<file path="config.mk">
export PLATFORM = asap7
export DESIGN_NAME = dmem_arbiter
export DESIGN_NICKNAME = d
export VERILOG_FILES = /design/src/rtl/dmem_arbiter.sv
export SDC_FILE = /design/constraint.sdc
export NUM_CORES = 1
export LEC_CHECK = 0
export BUFFER_PORTS_ARGS = -buffer_cell BUFx2_ASAP7_75t_R
export CAP_MARGIN = 20
export CORE_MARGIN = 0.5
export CORE_UTILIZATION = 30
export CORNER = TC
export DETAILED_ROUTE_END_ITERATION = 8
export PLACE_DENSITY = 0.84
export SYNTH_ARGS = -nofsm -noshare
export SYNTH_HDL_FRONTEND = slang
export SYNTH_SLANG_ARGS = --single-unit
</file>
<file path="constraint.sdc">
# times in ps, capacitances in fF
create_clock -name clk -period 330 [get_ports clk]
set_input_delay 66 -clock clk [delete_from_list [all_inputs] [get_ports clk]]
set_output_delay 66 -clock clk [all_outputs]
set_load 0.5 [all_outputs]
</file>
<file path="src/rtl/dmem_arbiter.sv">
// Round-robin arbiter that shares the single-port data RAM between the CPU data port (p0)
// and an auxiliary loader/DMA master (p1). Optional ownership locking: DMEM_ARB_LOCK_EN.
module dmem_arbiter #(
    parameter int MEM_WORDS = 1024,
    parameter int WORD_AW   = 10,
    parameter int MAX_WAIT  = 8
) (
    input  logic               clk,
    input  logic               rst,

    input  logic               p0_req,
    input  logic               p0_lock,
    input  logic [31:0]        p0_addr,
    input  logic [31:0]        p0_wdata,
    input  logic [3:0]         p0_wen,
    output logic               p0_gnt,
    output logic               p0_rvalid,
    output logic [31:0]        p0_rdata,
    output logic               p0_err,

    input  logic               p1_req,
    input  logic               p1_lock,
    input  logic [31:0]        p1_addr,
    input  logic [31:0]        p1_wdata,
    input  logic [3:0]         p1_wen,
    output logic               p1_gnt,
    output logic               p1_rvalid,
    output logic [31:0]        p1_rdata,
    output logic               p1_err,

    output logic               mem_en,
    output logic [WORD_AW-1:0] mem_addr,
    output logic [31:0]        mem_wdata,
    output logic [3:0]         mem_wen,
    input  logic [31:0]        mem_rdata,

    output logic               owner,
    output logic               locked
);

`ifdef DMEM_ARB_LOCK_EN
    localparam bit LOCK_EN = 1'b1;
`else
    localparam bit LOCK_EN = 1'b0;
`endif

    localparam logic [7:0]  MAX_W      = 8'(MAX_WAIT);
    localparam logic [33:0] ADDR_LIMIT = 34'(MEM_WORDS) * 34'd4;

    typedef enum logic [1:0] {
        ST_IDLE,
        ST_LOCK0,
        ST_LOCK1
    } state_t;

    state_t      r_state;
    state_t      w_state_nxt;
    logic        r_rr_last;
    logic [7:0]  r_wait0;
    logic [7:0]  r_wait1;

    logic        r_rv0;
    logic        r_rgood0;
    logic        r_err0;
    logic        r_rv1;
    logic        r_rgood1;
    logic        r_err1;

    logic        w_gnt0;
    logic        w_gnt1;
    logic        w_urg0;
    logic        w_urg1;
    logic        w_lock0;
    logic        w_lock1;
    logic        w_bad0;
    logic        w_bad1;
    logic        w_bad_sel;
    logic        w_any_gnt;

    assign w_urg0  = (r_wait0 == MAX_W);
    assign w_urg1  = (r_wait1 == MAX_W);
    assign w_lock0 = LOCK_EN && p0_lock;
    assign w_lock1 = LOCK_EN && p1_lock;

    assign w_bad0 = (p0_addr[1:0] != 2'b00) || ({2'b00, p0_addr} >= ADDR_LIMIT);
    assign w_bad1 = (p1_addr[1:0] != 2'b00) || ({2'b00, p1_addr} >= ADDR_LIMIT);

    always_ff @(posedge clk) begin
        if (rst) begin
            r_state <= ST_IDLE;
        end else begin
            r_state <= w_state_nxt;
        end
    end

    // A lock holder is pre-empted only when the other port has aged to urgent.
    always_comb begin
        w_state_nxt = r_state;
        unique case (r_state)
            ST_LOCK0: begin
                if (w_gnt1) begin
                    w_state_nxt = ST_IDLE;
                end else if (w_gnt0 && !w_lock0) begin
                    w_state_nxt = ST_IDLE;
                end else if (!p0_req && !w_lock0) begin
                    w_state_nxt = ST_IDLE;
                end
            end
            ST_LOCK1: begin
                if (w_gnt0) begin
                    w_state_nxt = ST_IDLE;
                end else if (w_gnt1 && !w_lock1) begin
                    w_state_nxt = ST_IDLE;
                end else if (!p1_req && !w_lock1) begin
                    w_state_nxt = ST_IDLE;
                end
            end
            default: begin
                if (w_gnt0 && w_lock0) begin
                    w_state_nxt = ST_LOCK0;
                end else if (w_gnt1 && w_lock1) begin
                    w_state_nxt = ST_LOCK1;
                end
            end
        endcase
    end

    always_comb begin
        w_gnt0 = 1'b0;
        w_gnt1 = 1'b0;
        if (!rst) begin
            unique case (r_state)
                ST_LOCK0: begin
                    if (p1_req && w_urg1) begin
                        w_gnt1 = 1'b1;
                    end else if (p0_req) begin
                        w_gnt0 = 1'b1;
                    end
                end
                ST_LOCK1: begin
                    if (p0_req && w_urg0) begin
                        w_gnt0 = 1'b1;
                    end else if (p1_req) begin
                        w_gnt1 = 1'b1;
                    end
                end
                default: begin
                    if (p0_req && !p1_req) begin
                        w_gnt0 = 1'b1;
                    end else if (p1_req && !p0_req) begin
                        w_gnt1 = 1'b1;
                    end else if (p0_req && p1_req) begin
                        if (w_urg0) begin
                            w_gnt0 = 1'b1;
                        end else if (w_urg1) begin
                            w_gnt1 = 1'b1;
                        end else if (r_rr_last) begin
                            w_gnt0 = 1'b1;
                        end else begin
                            w_gnt1 = 1'b1;
                        end
                    end
                end
            endcase
        end
    end

    assign p0_gnt = w_gnt0;
    assign p1_gnt = w_gnt1;

    // A granted access to a bad address is swallowed: no strobe reaches the RAM.
    assign w_any_gnt = w_gnt0 || w_gnt1;
    assign w_bad_sel = w_gnt1 ? w_bad1 : w_bad0;
    assign mem_en    = w_any_gnt && !w_bad_sel;
    assign mem_addr  = w_gnt1 ? p1_addr[WORD_AW+1:2] : p0_addr[WORD_AW+1:2];
    assign mem_wdata = w_gnt1 ? p1_wdata : p0_wdata;
    assign mem_wen   = mem_en ? (w_gnt1 ? p1_wen : p0_wen) : 4'b0000;

    always_ff @(posedge clk) begin
        if (rst) begin
            r_rr_last <= 1'b1;
            r_wait0   <= 8'd0;
            r_wait1   <= 8'd0;
        end else begin
            if (w_gnt0) begin
                r_rr_last <= 1'b0;
            end else if (w_gnt1) begin
                r_rr_last <= 1'b1;
            end

            if (!p0_req || w_gnt0) begin
                r_wait0 <= 8'd0;
            end else if (r_wait0 != MAX_W) begin
                r_wait0 <= r_wait0 + 8'd1;
            end

            if (!p1_req || w_gnt1) begin
                r_wait1 <= 8'd0;
            end else if (r_wait1 != MAX_W) begin
                r_wait1 <= r_wait1 + 8'd1;
            end
        end
    end

    always_ff @(posedge clk) begin
        if (rst) begin
            r_rv0    <= 1'b0;
            r_rgood0 <= 1'b0;
            r_err0   <= 1'b0;
            r_rv1    <= 1'b0;
            r_rgood1 <= 1'b0;
            r_err1   <= 1'b0;
        end else begin
            r_rv0    <= w_gnt0 && (p0_wen == 4'b0000);
            r_rgood0 <= w_gnt0 && (p0_wen == 4'b0000) && !w_bad0;
            r_err0   <= w_gnt0 && w_bad0;
            r_rv1    <= w_gnt1 && (p1_wen == 4'b0000);
            r_rgood1 <= w_gnt1 && (p1_wen == 4'b0000) && !w_bad1;
            r_err1   <= w_gnt1 && w_bad1;
        end
    end

    // Returns are masked while rst is high so a read accepted just before reset never completes.
    assign p0_rvalid = r_rv0 && !rst;
    assign p0_rdata  = (r_rgood0 && !rst) ? mem_rdata : 32'h0;
    assign p0_err    = r_err0 && !rst;
    assign p1_rvalid = r_rv1 && !rst;
    assign p1_rdata  = (r_rgood1 && !rst) ? mem_rdata : 32'h0;
    assign p1_err    = r_err1 && !rst;

    assign owner  = rst ? 1'b1 : r_rr_last;
    assign locked = LOCK_EN && !rst && (r_state != ST_IDLE);

endmodule

</file>
[Word-level counts from Yosys, hierarchy flattened]
Index checks and enable logic that the tools add are counted.
Word-level totals
  register bits after elaboration: 25
  input port bits: 174
  output and inout bits: 119
  word-level logic and storage cells: 99
Cells by class
  $add $sub $neg: 2
  order comparisons: 2
  equality and inequality tests: 8
  multiplexer cells: 39
  reductions and logical operators: 38
Operators by type and width (number)
  two-way mux 32 bit: 3
  >= comparator 32 x 13 -> 1 bit (second input constant): 2
  two-way mux 1 bit: 24
  logical AND 1 bit: 18
  adder 8 x 1 -> 8 bit (second input constant): 2
  == test 8 x 4 -> 1 bit (second input constant): 2
  inequality test 8 x 4 -> 1 bit (second input constant): 2
  two-way mux 2 bit: 6
  two-way mux 10 bit: 1
  logical NOT 4 bit: 2
  two-way mux 4 bit: 2
  inequality test 4 bit (second input constant): 2
  nonzero test 2 bit: 4
  logical NOT 1 bit: 6
  logical OR 1 bit: 5
  case mux 1 bit (2 select lines): 2
  case mux 2 bit (2 select lines): 1
  OR reduction 2 bit: 2
  AND reduction 3 bit: 1
  == test 2 x 1 -> 1 bit (second input constant): 1
  == test 2 bit (second input constant): 1

[Depth between registers and ports, before layout]
Gate-level depths: netlist (run 1).
  depth after elaboration: 12
  gate-level depth with buffers: 9
  depth with buffers taken out: 7

[Worst setup path before layout (run 1)]
OpenSTA, ideal clock, no wires.
  kind: register to output
  from: register r_wait0[0]
  to: output port mem_wdata[14]
  arrival: 282.0 ps
  required time: 264.0 ps
  setup slack: -18.0 ps
  cell stages (with the launch flop): 10
  buffers on the path: 2
  path through: DFFHQNx1 AND4x1 AND5x1 AO21x2 OR2x6 INVx4 BUFx12f BUFx12f AND2x2 AO21x2
Between the ends
  cells in the longest elaborated chain, start to end: 8
  elaborated cells between the ends (all ways): 10
  classes of those cells: eq/ne (1); mux (8); reduce/logical (1)
Ends and longest elaborated chain
  from (decl): RTL line 59  | logic [7:0] r_wait0;
  from (signal assigned): RTL line 194  | r_wait0 <= r_wait0 + 8'd1;
  == test 8 x 4 -> 1 bit *: RTL line 80  | assign w_urg0 = (r_wait0 == MAX_W);
  two-way mux 1 bit: RTL line 153  | if (w_urg0) begin
  two-way mux 1 bit: RTL line 152  | end else if (p0_req && p1_req) begin
  two-way mux 1 bit: RTL line 150  | end else if (p1_req && !p0_req) begin
  two-way mux 1 bit: RTL line 148  | if (p0_req && !p1_req) begin
  case mux 1 bit (2 select lines) *: RTL line 132  | unique case (r_state)
  two-way mux 1 bit *: RTL line 131  | if (!rst) begin
  two-way mux 32 bit *: RTL line 176  | assign mem_wdata = w_gnt1 ? p1_wdata : p0_wdata;
  to (decl): RTL line 33  | output logic [31:0] mem_wdata,
Mark *: on every way between the ends. The rest lies on a longest branch, timed or not.

[Final worst setup path (run 1)]
  from: register r_wait1[7]
  to: output port mem_wen[1]
Between the ends
  cells in the longest elaborated chain, start to end: 12
  elaborated cells between the ends (all ways): 24
  classes of those cells: eq/ne (1); mux (19); reduce/logical (4)
Ends and longest elaborated chain
  from (decl): RTL line 60  | logic [7:0] r_wait1;
  from (signal assigned): RTL line 200  | r_wait1 <= r_wait1 + 8'd1;
  == test 8 x 4 -> 1 bit *: RTL line 81  | assign w_urg1 = (r_wait1 == MAX_W);
  two-way mux 1 bit: RTL line 155  | end else if (w_urg1) begin
  two-way mux 1 bit: RTL line 153
  two-way mux 1 bit: RTL line 152
  two-way mux 1 bit: RTL line 150
  two-way mux 1 bit: RTL line 148
  case mux 1 bit (2 select lines): RTL line 132
  two-way mux 1 bit: RTL line 131
  two-way mux 1 bit: RTL line 173  | assign w_bad_sel = w_gnt1 ? w_bad1 : w_bad0;
  logical NOT 1 bit: RTL line 174  | assign mem_en = w_any_gnt && !w_bad_sel;
  logical AND 1 bit: RTL line 174
  two-way mux 4 bit *: RTL line 177  | assign mem_wen = mem_en ? (w_gnt1 ? p1_wen : p0_wen) : 4'b0000;
  to (decl): RTL line 34  | output logic [3:0] mem_wen,
Marks and branches as above.

==> run_results.csv, run 1 <==
group,metric,value,unit
layout,final_util,0.547,
timing,post-route-period-util,1.21,
clock_network,clk_path_buf_depth,2,
timing,rsz0062_at_grt,"yes",
layout,final_nets,782,
synthesis,syn_area,32.4,sq um
detailed_routing,drc,0,
global_routing,grt_max_degree,49,
global_routing,grt_pass1_vias,3942,
timing,skew,5.96,ps
setup_path,end_kind,"output port",
clock_network,clockRootBuffer,"BUFx2",
layout,multi_input_comb_area,23.6,sq um
synthesis,synth_cells,303,
timing,slew_viol_final,0,
layout,drive_gt1_frac,0.764,
floorplanning,num_io_pins,293,
global_routing,grt_pass1_wl,1.67,mm
global_routing,gr-usage-all-layers,0.0994,
setup_path,required,264,ps
detailed_routing,vias,3933,
clock_network,cts_hold_buf,0,
timing,setup_viol,49,
setup_path,crit_fanout,24,
floorplanning,initial_core_util,0.306,
pwr,power_density,3900,mW/mm^2
detailed_routing,drt-total-wl,1.14,mm
layout,fin_area,57.9,sq um
timing,hold_violations,0,
place,port_buffers,289,
global_routing,overflow,0,
hold_path,min_path_type,"input pin to register",
status,status,"complete, but fails checks",
detailed_routing,dr.pass1.iters,2,
detailed_routing,vias_per_cell,5.76,
floorplanning,rows,38,
floorplanning,die_x,11.4,um
layout,regArea,6.71,sq um
pwr,vdd_drop_max,1.92,mV
place,dp_hpwl,1.01,mm
setup_path,critical_path_class,"register to output port",
floorplanning,core_area,106,sq um
place,dp_cells,675,
clock_network,tritoncts,"built",
clock_network,cts_buffers,3,
detailed_routing,wl_per_cell,1.67,um
setup_path,cp-start-kind,"register",
layout,fillers,546,
synthesis,ys_seq_elements,23,
job,maxCapViolCount,0,
floorplanning,die_area,130,sq um
layout,area_delta_synth_final,78.7,%
place,place_congestion,0.577,
clock_network,clock_sinks,23,
timing,period_minus_slack,399,ps
timing,fin_worst_hold_slack,39.2,ps
clock_network,h-tree-depth,1,
setup_path,critPathArrivalTime,333,ps
detailed_routing,ant_nets,0,
status,failed_checks,"setup timing",
synthesis,post_synth_num_cell_types,26,
timing,slew_headroom,0.766,
pwr,leakage,65.9,nW
synthesis,yosysWarningCount,1,
layout,final_cell_count_no_fill,683,
detailed_routing,drt-initial-drc-count,60,
timing,finalWorstSetupSlack,-68.7,ps
floorplanning,fp.dieH,11.4,um
timing,tightest_slew,75.0,ps
place,post_dp_cell_area,56.1,sq um
layout,insertedDiodeCount,0,
timing,timing.fmax,2.51,GHz
synthesis,synth_seq_area_share,0.207,
synthesis,syn_area_per_cell,0.107,sq um
clock_network,clk_latency,50,ps
synthesis,synth.net_count,477,
clock_network,clk_pin_slew,42,ps
timing,tns,-2984,ps
per-stage QoR:
stage | worst slack [ps] | total power [mW]
2_1_floorplan | -17.0 | 0.124
3_3_place_gp | -13.1 | 0.175
3_5_place_dp | -14.7 | 0.176
4_1_cts | -65.7 | 0.224
5_1_grt | -77.2 | 0.234
6_report | -68.7 | 0.226
cells in the final DEF, fill, tap and decap left out, drive strengths merged:
| master | instances |
|---|---|
| AND3 | 18 |
| NOR3 | 3 |
| BUF | 321 |
| OAI21 | 2 |
| NAND2 | 13 |
| OR5 | 7 |
| AND5 | 1 |
| OR2 | 4 |
| TIELO | 1 |
| AOI211 | 1 |
| DFFHQN | 23 |
| INV | 10 |
| XOR2 | 4 |
| OR3 | 7 |
| AND4 | 2 |
| AO21 | 50 |
| OR4 | 10 |
| NOR2 | 8 |
| AND2 | 122 |
flip-flops by register name, indices dropped and copies added, names as in the netlist:
signal     count
r_rgood1       1
r_err1         1
r_wait0        8
r_err0         1
r_rv1          1
r_rv0          1
r_rr_last      1
r_rgood0       1
r_wait1        8
synth_stat cells, drive strengths merged:
cell,instances,area (sq um)
OR2,4,0.437
AND4,2,0.204
OR5,7,0.816
DFFHQN,23,6.71
BUF,18,1.81
AND5,1,0.117
AOI211,1,0.175
OAI21,2,0.233
NAND2,13,1.14
NOR2,8,0.700
OR4,10,1.02
AND2,122,10.7
AO21,50,4.53
XOR2,4,0.642
INV,9,0.437
AND3,18,1.57
TIELO,1,0.0437
OR3,7,0.612
NOR3,3,0.481
report_power, final:
group	leakage (nW)	internal, mW	switching [mW]	total, mW
logic	60.3	0.0626	0.0324	0.0950
clock network	0.512	0.0221	0.0254	0.0475
registers	5.06	0.0830	0.000645	0.0837
total	65.9	0.168	0.0584	0.226
metal layers:
metal | global-route usage | wire length, um | vias to the layer above
M1 | - | - | 1617
M2 | 0.189 | 334 | 1829
M3 | 0.203 | 495 | 353
M4 | 0.0512 | 201 | 134
M5 | 0.0406 | 110 | 0
M6 | 0 | 0 | 0
M7 | 0 | 0 | -
final timing paths:
check / start / cells after the start / end / slack, ps
worst min-delay path: p1_wen[2] / 3 / r_rv1$_SDFF_PP0_ / 39
worst max-delay path: r_wait1[7]$_SDFFE_PP0P_ / 8 / mem_wen[1] / -69
worst max register to register: r_wait1[7]$_SDFFE_PP0P_ / 7 / r_wait0[6]$_SDFFE_PP0P_ / 34
worst min register to register: r_wait0[3]$_SDFFE_PP0P_ / 2 / r_wait0[3]$_SDFFE_PP0P_ / 69
timing repair:
action,4_1_cts,5_1_grt
pin swaps,1,1
setup buffers,0,2
gates resized for setup,32,8
cloned,1,1
endpoints found under the setup margin,49,49
cell families (layout without fill, tap and decap cells):
| group | after synthesis | in the layout | share of synthesized area |
|---|---|---|---|
| other | 1 | 1 | 0.00135 |
| XOR/XNOR | 4 | 4 | 0.0198 |
| flip-flops | 23 | 23 | 0.207 |
| AO/OA/AOI/OAI | 53 | 53 | 0.152 |
| AND/OR/NAND/NOR | 195 | 195 | 0.550 |
| buffers and inverters | 27 | 331 | 0.0693 |
worst max-delay path, cell delays in order, from the launching register on:
cell      delay, ps
DFFHQNx1         65
NAND2x1          11
OR5x1            53
AO21x2           30
OR2x6            36
INVx8            19
AND3x1           28
AO21x1           17
BUFx3            17
cell type report:
class / count / area share
repair buffers: 317 / 0.418
well taps: 76 / 0.0383
clock buffers: 4 / 0.00730
tie cells: 1 / 0.000755
flip-flops and latches: 23 / 0.116
multi-input cells: 252 / 0.408
inverters: 9 / 0.00931
repair inverters: 1 / 0.00252
Power figures use the tool's default switching activity.
==> run 2, diff against run 1 <==
CELL_PAD_IN_SITES_DETAIL_PLACEMENT = 0   (was default)
CELL_PAD_IN_SITES_GLOBAL_PLACEMENT = 1   (was default)
CORE_UTILIZATION = 21   (was 30)
PLACE_DENSITY = 0.9   (was 0.84)
==> run 2 against run 1 <==
  * The flow still finishes with violations (setup timing)
  * Combinational power is 6% higher
  * Worst hold slack gained 0.87 ps
  * Clock skew shrank 1.6 ps
  * Clock power increased by 13%
  * Count of clock-buffer cells in the layout unchanged
  * Core utilization decreased by 15 points
  * Sequential share of layout area down 0.45 points
  * Critical path type unchanged
  * Critical endpoint is now mem_addr[1]
==> run_results.csv, run 2 (synthesis results as in run 1) <==
group,metric,value,unit
detailed_routing,dr.pass1.iters,2,
layout,top_regs,"r_wait0 x8, r_wait1 x8",
setup_path,cp_top_family,"simple AND/OR/NAND/NOR gates",
timing,post-route-period-util,1.19,
floorplanning,die_area,180,sq um
place,port_buffers,289,
clock_network,h-tree-depth,1,
timing,rsz0062_at_grt,"yes",
job,maxCapViolCount,0,
global_routing,grt_pass1_vias,3960,
timing,period_minus_slack,393,ps
clock_network,cts_buffers,3,
place,place_congestion,0.574,
pwr,combPwrFrac,0.424,
timing,slew_viol_final,0,
timing,skew,4.35,ps
layout,drive_gt1_frac,0.769,
timing,tns,-2899,ps
setup_path,worst-path-buf-inv,2,
timing,slew_headroom,0.788,
timing,hold_violations,0,
clock_network,clock_sinks,23,
detailed_routing,drc,0,
timing,tightest_slew,67.7,ps
global_routing,overflow,0,
detailed_routing,drt-total-wl,1.21,mm
timing,finalWorstSetupSlack,-63.3,ps
place,dp_hpwl,982,um
floorplanning,num_io_pins,293,
setup_path,cp-start-kind,"register",
detailed_routing,wl_m2,423,um
layout,final_common_cell,"BUFx2",
detailed_routing,vias_per_cell,5.66,
setup_path,crit_path_top_delay_cell,"DFFHQNx1",
setup_path,crit_chain,"NAND2x1, OR5x1, AO21x2, OR2x6, INVx6, AND2x4, AO21x1, BUFx3",
global_routing,grt_max_degree,33,
hold_path,min_path_type,"input pin to register",
setup_path,critPathArrivalTime,327,ps
floorplanning,fp.dieH,13.4,um
clock_network,tritoncts,"built",
setup_path,end_kind,"output port",
setup_path,crit_fanout,6,
pwr,power_frac_seq,0.351,
setup_path,cpPeakStageDelay,61,ps
detailed_routing,wl_per_cell,1.70,um
status,failed_checks,"setup timing",
pwr,power_density,3970,mW/mm^2
setup_path,critical_path_class,"register to output port",
timing,fin_worst_hold_slack,40.1,ps
detailed_routing,vias,4006,
timing,setup_viol,49,
pwr,clockPowerShare,0.225,
clock_network,clk_path_buf_depth,2,
global_routing,grt_pass1_wl,1.79,mm
floorplanning,die_x,13.4,um
detailed_routing,m3WireLength,473,um
layout,final_nets,793,
detailed_routing,drt-initial-drc-count,59,
floorplanning,initial_core_util,0.216,
pwr,leakage,69.7,nW
detailed_routing,top_layer,"M5",
floorplanning,core_area,150,sq um
timing,timing.fmax,2.54,GHz
clock_network,clk_latency,54,ps
detailed_routing,ant_nets,0,
status,status,"complete, but fails checks",
pwr,vdd_drop_max,1.33,mV
detailed_routing,wl_m4,186,um
layout,insertedDiodeCount,0,
layout,final_cell_mix,"BUFx2 (270), AND2x2 (106), BUFx3 (48)",
setup_path,required,264,ps
pwr,power.share.switching,0.258,
pwr,internal_power,0.177,mW
floorplanning,rows,45,
clock_network,clockRootBuffer,"BUFx4",
global_routing,gr-usage-all-layers,0.0766,
layout,fillers,749,
layout,area_delta_synth_final,86.0,%
pwr,switching_power,0.0617,mW
clock_network,clk_pin_slew,27,ps
==> run 2: cell count changes in the layout (fill, tap and decap cells not counted), moves of 2 or more <==
cell and delta:
AND2x2 -11, AND2x4 +11, BUFx4 +3, INVx6 +3
BUFx12f +2, BUFx6f +2
==> run 2: what timing repair did <==
action                     in CTS  in global routing
hold buffers                    0                  0
cloned                          9                  0
gates resized for setup        39                 20
setup buffers                   4                  2
pin swaps                       3                  8
setup endpoints to repair      49                 49
==> run 2: layout make-up <==
class	instances	area, sq um	share of cell area
tie cells	1	0.0437	0.000726
multi-input cells	253	24.5	0.406
inverters	9	0.539	0.00895
repair inverters	6	0.685	0.0114
well taps	90	2.62	0.0435
repair buffers	322	24.7	0.410
flip-flops and latches	23	6.71	0.111
clock buffers	4	0.510	0.00847
==> run 2: path summary, 6_finish.rpt <==
kind | startpoint | endpoint | slack [ps] | cells after the start
min reg2reg | r_rr_last$_SDFFE_PP1P_ | r_rr_last$_SDFFE_PP1P_ | 71 | 2
max | r_wait1[2]$_SDFFE_PP0P_ | mem_addr[1] | -63 | 8
max reg2reg | r_wait1[2]$_SDFFE_PP0P_ | r_rr_last$_SDFFE_PP1P_ | 53 | 8
min | p1_wen[2] | r_rv1$_SDFF_PP0_ | 40 | 3
==> run 2: per-layer routing <==
layer  GRT usage  vias up
M1             -     1640
M2         0.172     1849
M3         0.139      381
M4        0.0276      136
M5        0.0375        0
M6             0        0
M7             0        -
==> run 2: power by group through the flow <==
stage / Clock, mW / Sequential [mW] / Combinational (mW)
after floorplan: 0 / 0.0878 / 0.0360
final: 0.0539 / 0.0839 / 0.101
after detailed placement: 0 / 0.0875 / 0.0890
after global routing: 0.0576 / 0.0840 / 0.106
after CTS: 0.0550 / 0.0839 / 0.0985
after global placement: 0 / 0.0875 / 0.0887
==> run 2: stage by stage <==
| step | setup slack (ps) | utilization | instances | area, sq um | total power [mW] |
|---|---|---|---|---|---|
| finish | -63.3 | 0.401 | 708 | 60.3 | 0.239 |
| global route | -71.4 | 0.401 | 708 | 60.3 | 0.248 |
| detailed placement | -17.8 | 0.377 | 689 | 56.6 | 0.177 |
| CTS | -62.9 | 0.395 | 706 | 59.4 | 0.237 |
| global placement | -16.5 | 0.377 | 689 | 56.6 | 0.176 |
| floorplan | -17.0 | - | 303 | 32.5 | 0.124 |
==> run 2: worst min-delay path, cell delays in order <==
cell and delay (ps):
BUFx2 14, OR5x1 19, NOR2x1 11
==> run 3, diff against run 2 <==
SETUP_SLACK_MARGIN = 50.0   (was default)
==> run 3 against run 2 <==
  * The run still ends with setup timing unresolved
  * Critical path depth is the same
  * Count of clock-buffer cells in the layout stayed put
  * Worst hold slack better by 4.4 ps
  * Sequential share of layout area decreased by 0.091 points
  * Die area stayed put
  * Setup slack worse by 3.3 ps
  * Clock power is 19% lower
  * Non-clock buffer count decreased by 4
  * Critical endpoint is now mem_wen[1]
==> run_results.csv, run 3 (synthesis results as in run 1) <==
group,metric,value,unit
setup_path,cp-start-kind,"register",
layout,insertedDiodeCount,0,
setup_path,crit_chain,"NAND2x1, OR5x1, AO21x2, OR2x6, INVx4, AND3x1, AO21x1, BUFx2",
detailed_routing,vias_per_cell,5.59,
pwr,leakage,70.9,nW
timing,rsz0062_at_grt,"yes",
timing,finalWorstSetupSlack,-66.6,ps
setup_path,crit_cells,8,
global_routing,grt_pass1_wl,1.75,mm
timing,hold_violations,0,
global_routing,grt_util_m4,0.0302,
clock_network,h-tree-depth,1,
setup_path,critPathArrivalTime,331,ps
timing,period_minus_slack,397,ps
global_routing,top_usage_layer,"M2",
timing,setup_viol,49,
timing,post-route-period-util,1.20,
clock_network,clock_sinks,23,
setup_path,crit_fanout,6,
timing,skew,2.63,ps
clock_network,tritoncts,"built",
pwr,vdd_drop_max,1.16,mV
detailed_routing,wl_per_cell,1.69,um
clock_network,clk_latency,53,ps
job,maxCapViolCount,0,
detailed_routing,drc,0,
clock_network,clockRootBuffer,"BUFx4",
setup_path,worst-path-buf-inv,2,
timing,tightest_slew,43.6,ps
status,failed_checks,"setup timing",
layout,final_common_cell,"BUFx2",
detailed_routing,dr.pass1.iters,3,
floorplanning,core_area,150,sq um
floorplanning,die_area,180,sq um
layout,final_nets,789,
clock_network,clk_pin_slew,23,ps
detailed_routing,drt-total-wl,1.19,mm
place,place_ws,-23.1,ps
pwr,power_density,3800,mW/mm^2
layout,drive_gt1_frac,0.770,
setup_path,cpPeakStageDelay,60,ps
detailed_routing,vias,3932,
global_routing,use_m3,0.137,
detailed_routing,ant_nets,0,
setup_path,reg2reg_depth,7,
pwr,p_total,0.231,mW
global_routing,m2_usage,0.158,
floorplanning,die_x,13.4,um
setup_path,cp_top_family,"simple AND/OR/NAND/NOR gates",
floorplanning,fp.dieH,13.4,um
layout,top_regs,"r_wait0 x8, r_wait1 x8",
timing,slew_viol_final,0,
setup_path,end_kind,"output port",
clock_network,clk_path_buf_depth,2,
place,port_buffers,289,
status,status,"complete, but fails checks",
setup_path,required,264,ps
floorplanning,num_io_pins,293,
layout,final_cell_mix,"BUFx2 (263), AND2x2 (98), BUFx3 (48)",
hold_path,min_path_type,"input pin to register",
global_routing,gr-usage-all-layers,0.0745,
timing,timing.fmax,2.52,GHz
clock_network,cts_buffers,3,
floorplanning,initial_core_util,0.216,
hold_path,whs_path_depth,3,
timing,tns,-3056,ps
detailed_routing,drt-initial-drc-count,77,
place,dp_hpwl,978,um
global_routing,grt_pass1_vias,3984,
global_routing,overflow,0,
global_routing,grt_max_degree,33,
setup_path,critical_path_class,"register to output port",
layout,area_delta_synth_final,87.5,%
timing,slew_headroom,0.864,
place,place_congestion,0.575,
floorplanning,rows,45,
setup_path,crit_path_top_delay_cell,"DFFHQNx1",
-- run 3: cell types whose count changed in the layout (fill, tap and decap cells not counted), sizes merged --
cell / delta
BUF: -4
-- run 3: area by class of cell --
type	count	area, sq um
Clock buffer	4	0.379
Fill cell	787	89.5
Inverter	9	0.569
Multi-Input combinational cell	253	25.1
Sequential cell	23	6.71
Tap cell	90	2.62
Tie cell	1	0.0437
Timing Repair Buffer	318	24.7
Timing Repair inverter	6	0.671
-- run 3: where the power goes --
part / total (mW) / leakage [nW] / switching [mW] / internal [mW]
Combinational: 0.103 / 65.4 / 0.0365 / 0.0664
Sequential: 0.0839 / 5.06 / 0.000634 / 0.0833
Clock: 0.0439 / 0.426 / 0.0244 / 0.0195
Total: 0.231 / 70.9 / 0.0615 / 0.169
-- run 3: layer usage --
metal | vias to the layer above | wire, um
M7 | - | 0
M6 | 0 | 0
M5 | 0 | 128
M4 | 142 | 190
M3 | 368 | 472
M2 | 1790 | 400
M1 | 1632 | -
-- run 3: metrics by stage --
step | util | hold slack, ps | area (sq um) | std cells
after floorplan | - | 66.3 | 32.5 | 303
after global placement | 0.377 | 68.5 | 56.6 | 688
after detailed placement | 0.377 | 68.2 | 56.6 | 688
after CTS | 0.401 | 43.8 | 60.3 | 702
after global routing | 0.404 | 45.6 | 60.8 | 704
final | 0.404 | 44.5 | 60.8 | 704
-- run 3: worst reg2reg max path, stage by stage, from the launching register on --
cell and delay [ps]:
DFFHQNx1 60, NAND2x1 12, OR5x1 53, BUFx3 24, AOI211x1 23, BUFx3 26, AND3x4 34, AND3x1 27
-- run 3: repair_timing --
item,4_1_cts,5_1_grt
gates resized for setup,68,9
gates cloned,9,1
hold buffers,0,0
pin swaps,8,5
setup buffers,1,1
setup endpoints to repair,75,115
-- run 3: path summary, 6_finish.rpt --
path,from,endpoint,slack [ps]
max reg2reg,r_wait1[2]$_SDFFE_PP0P_,r_wait0[2]$_SDFFE_PP0P_,62
min,p1_wen[2],r_rv1$_SDFF_PP0_,45
max,r_wait1[2]$_SDFFE_PP0P_,mem_wen[1],-67
min reg2reg,r_wait0[6]$_SDFFE_PP0P_,r_wait0[6]$_SDFFE_PP0P_,69
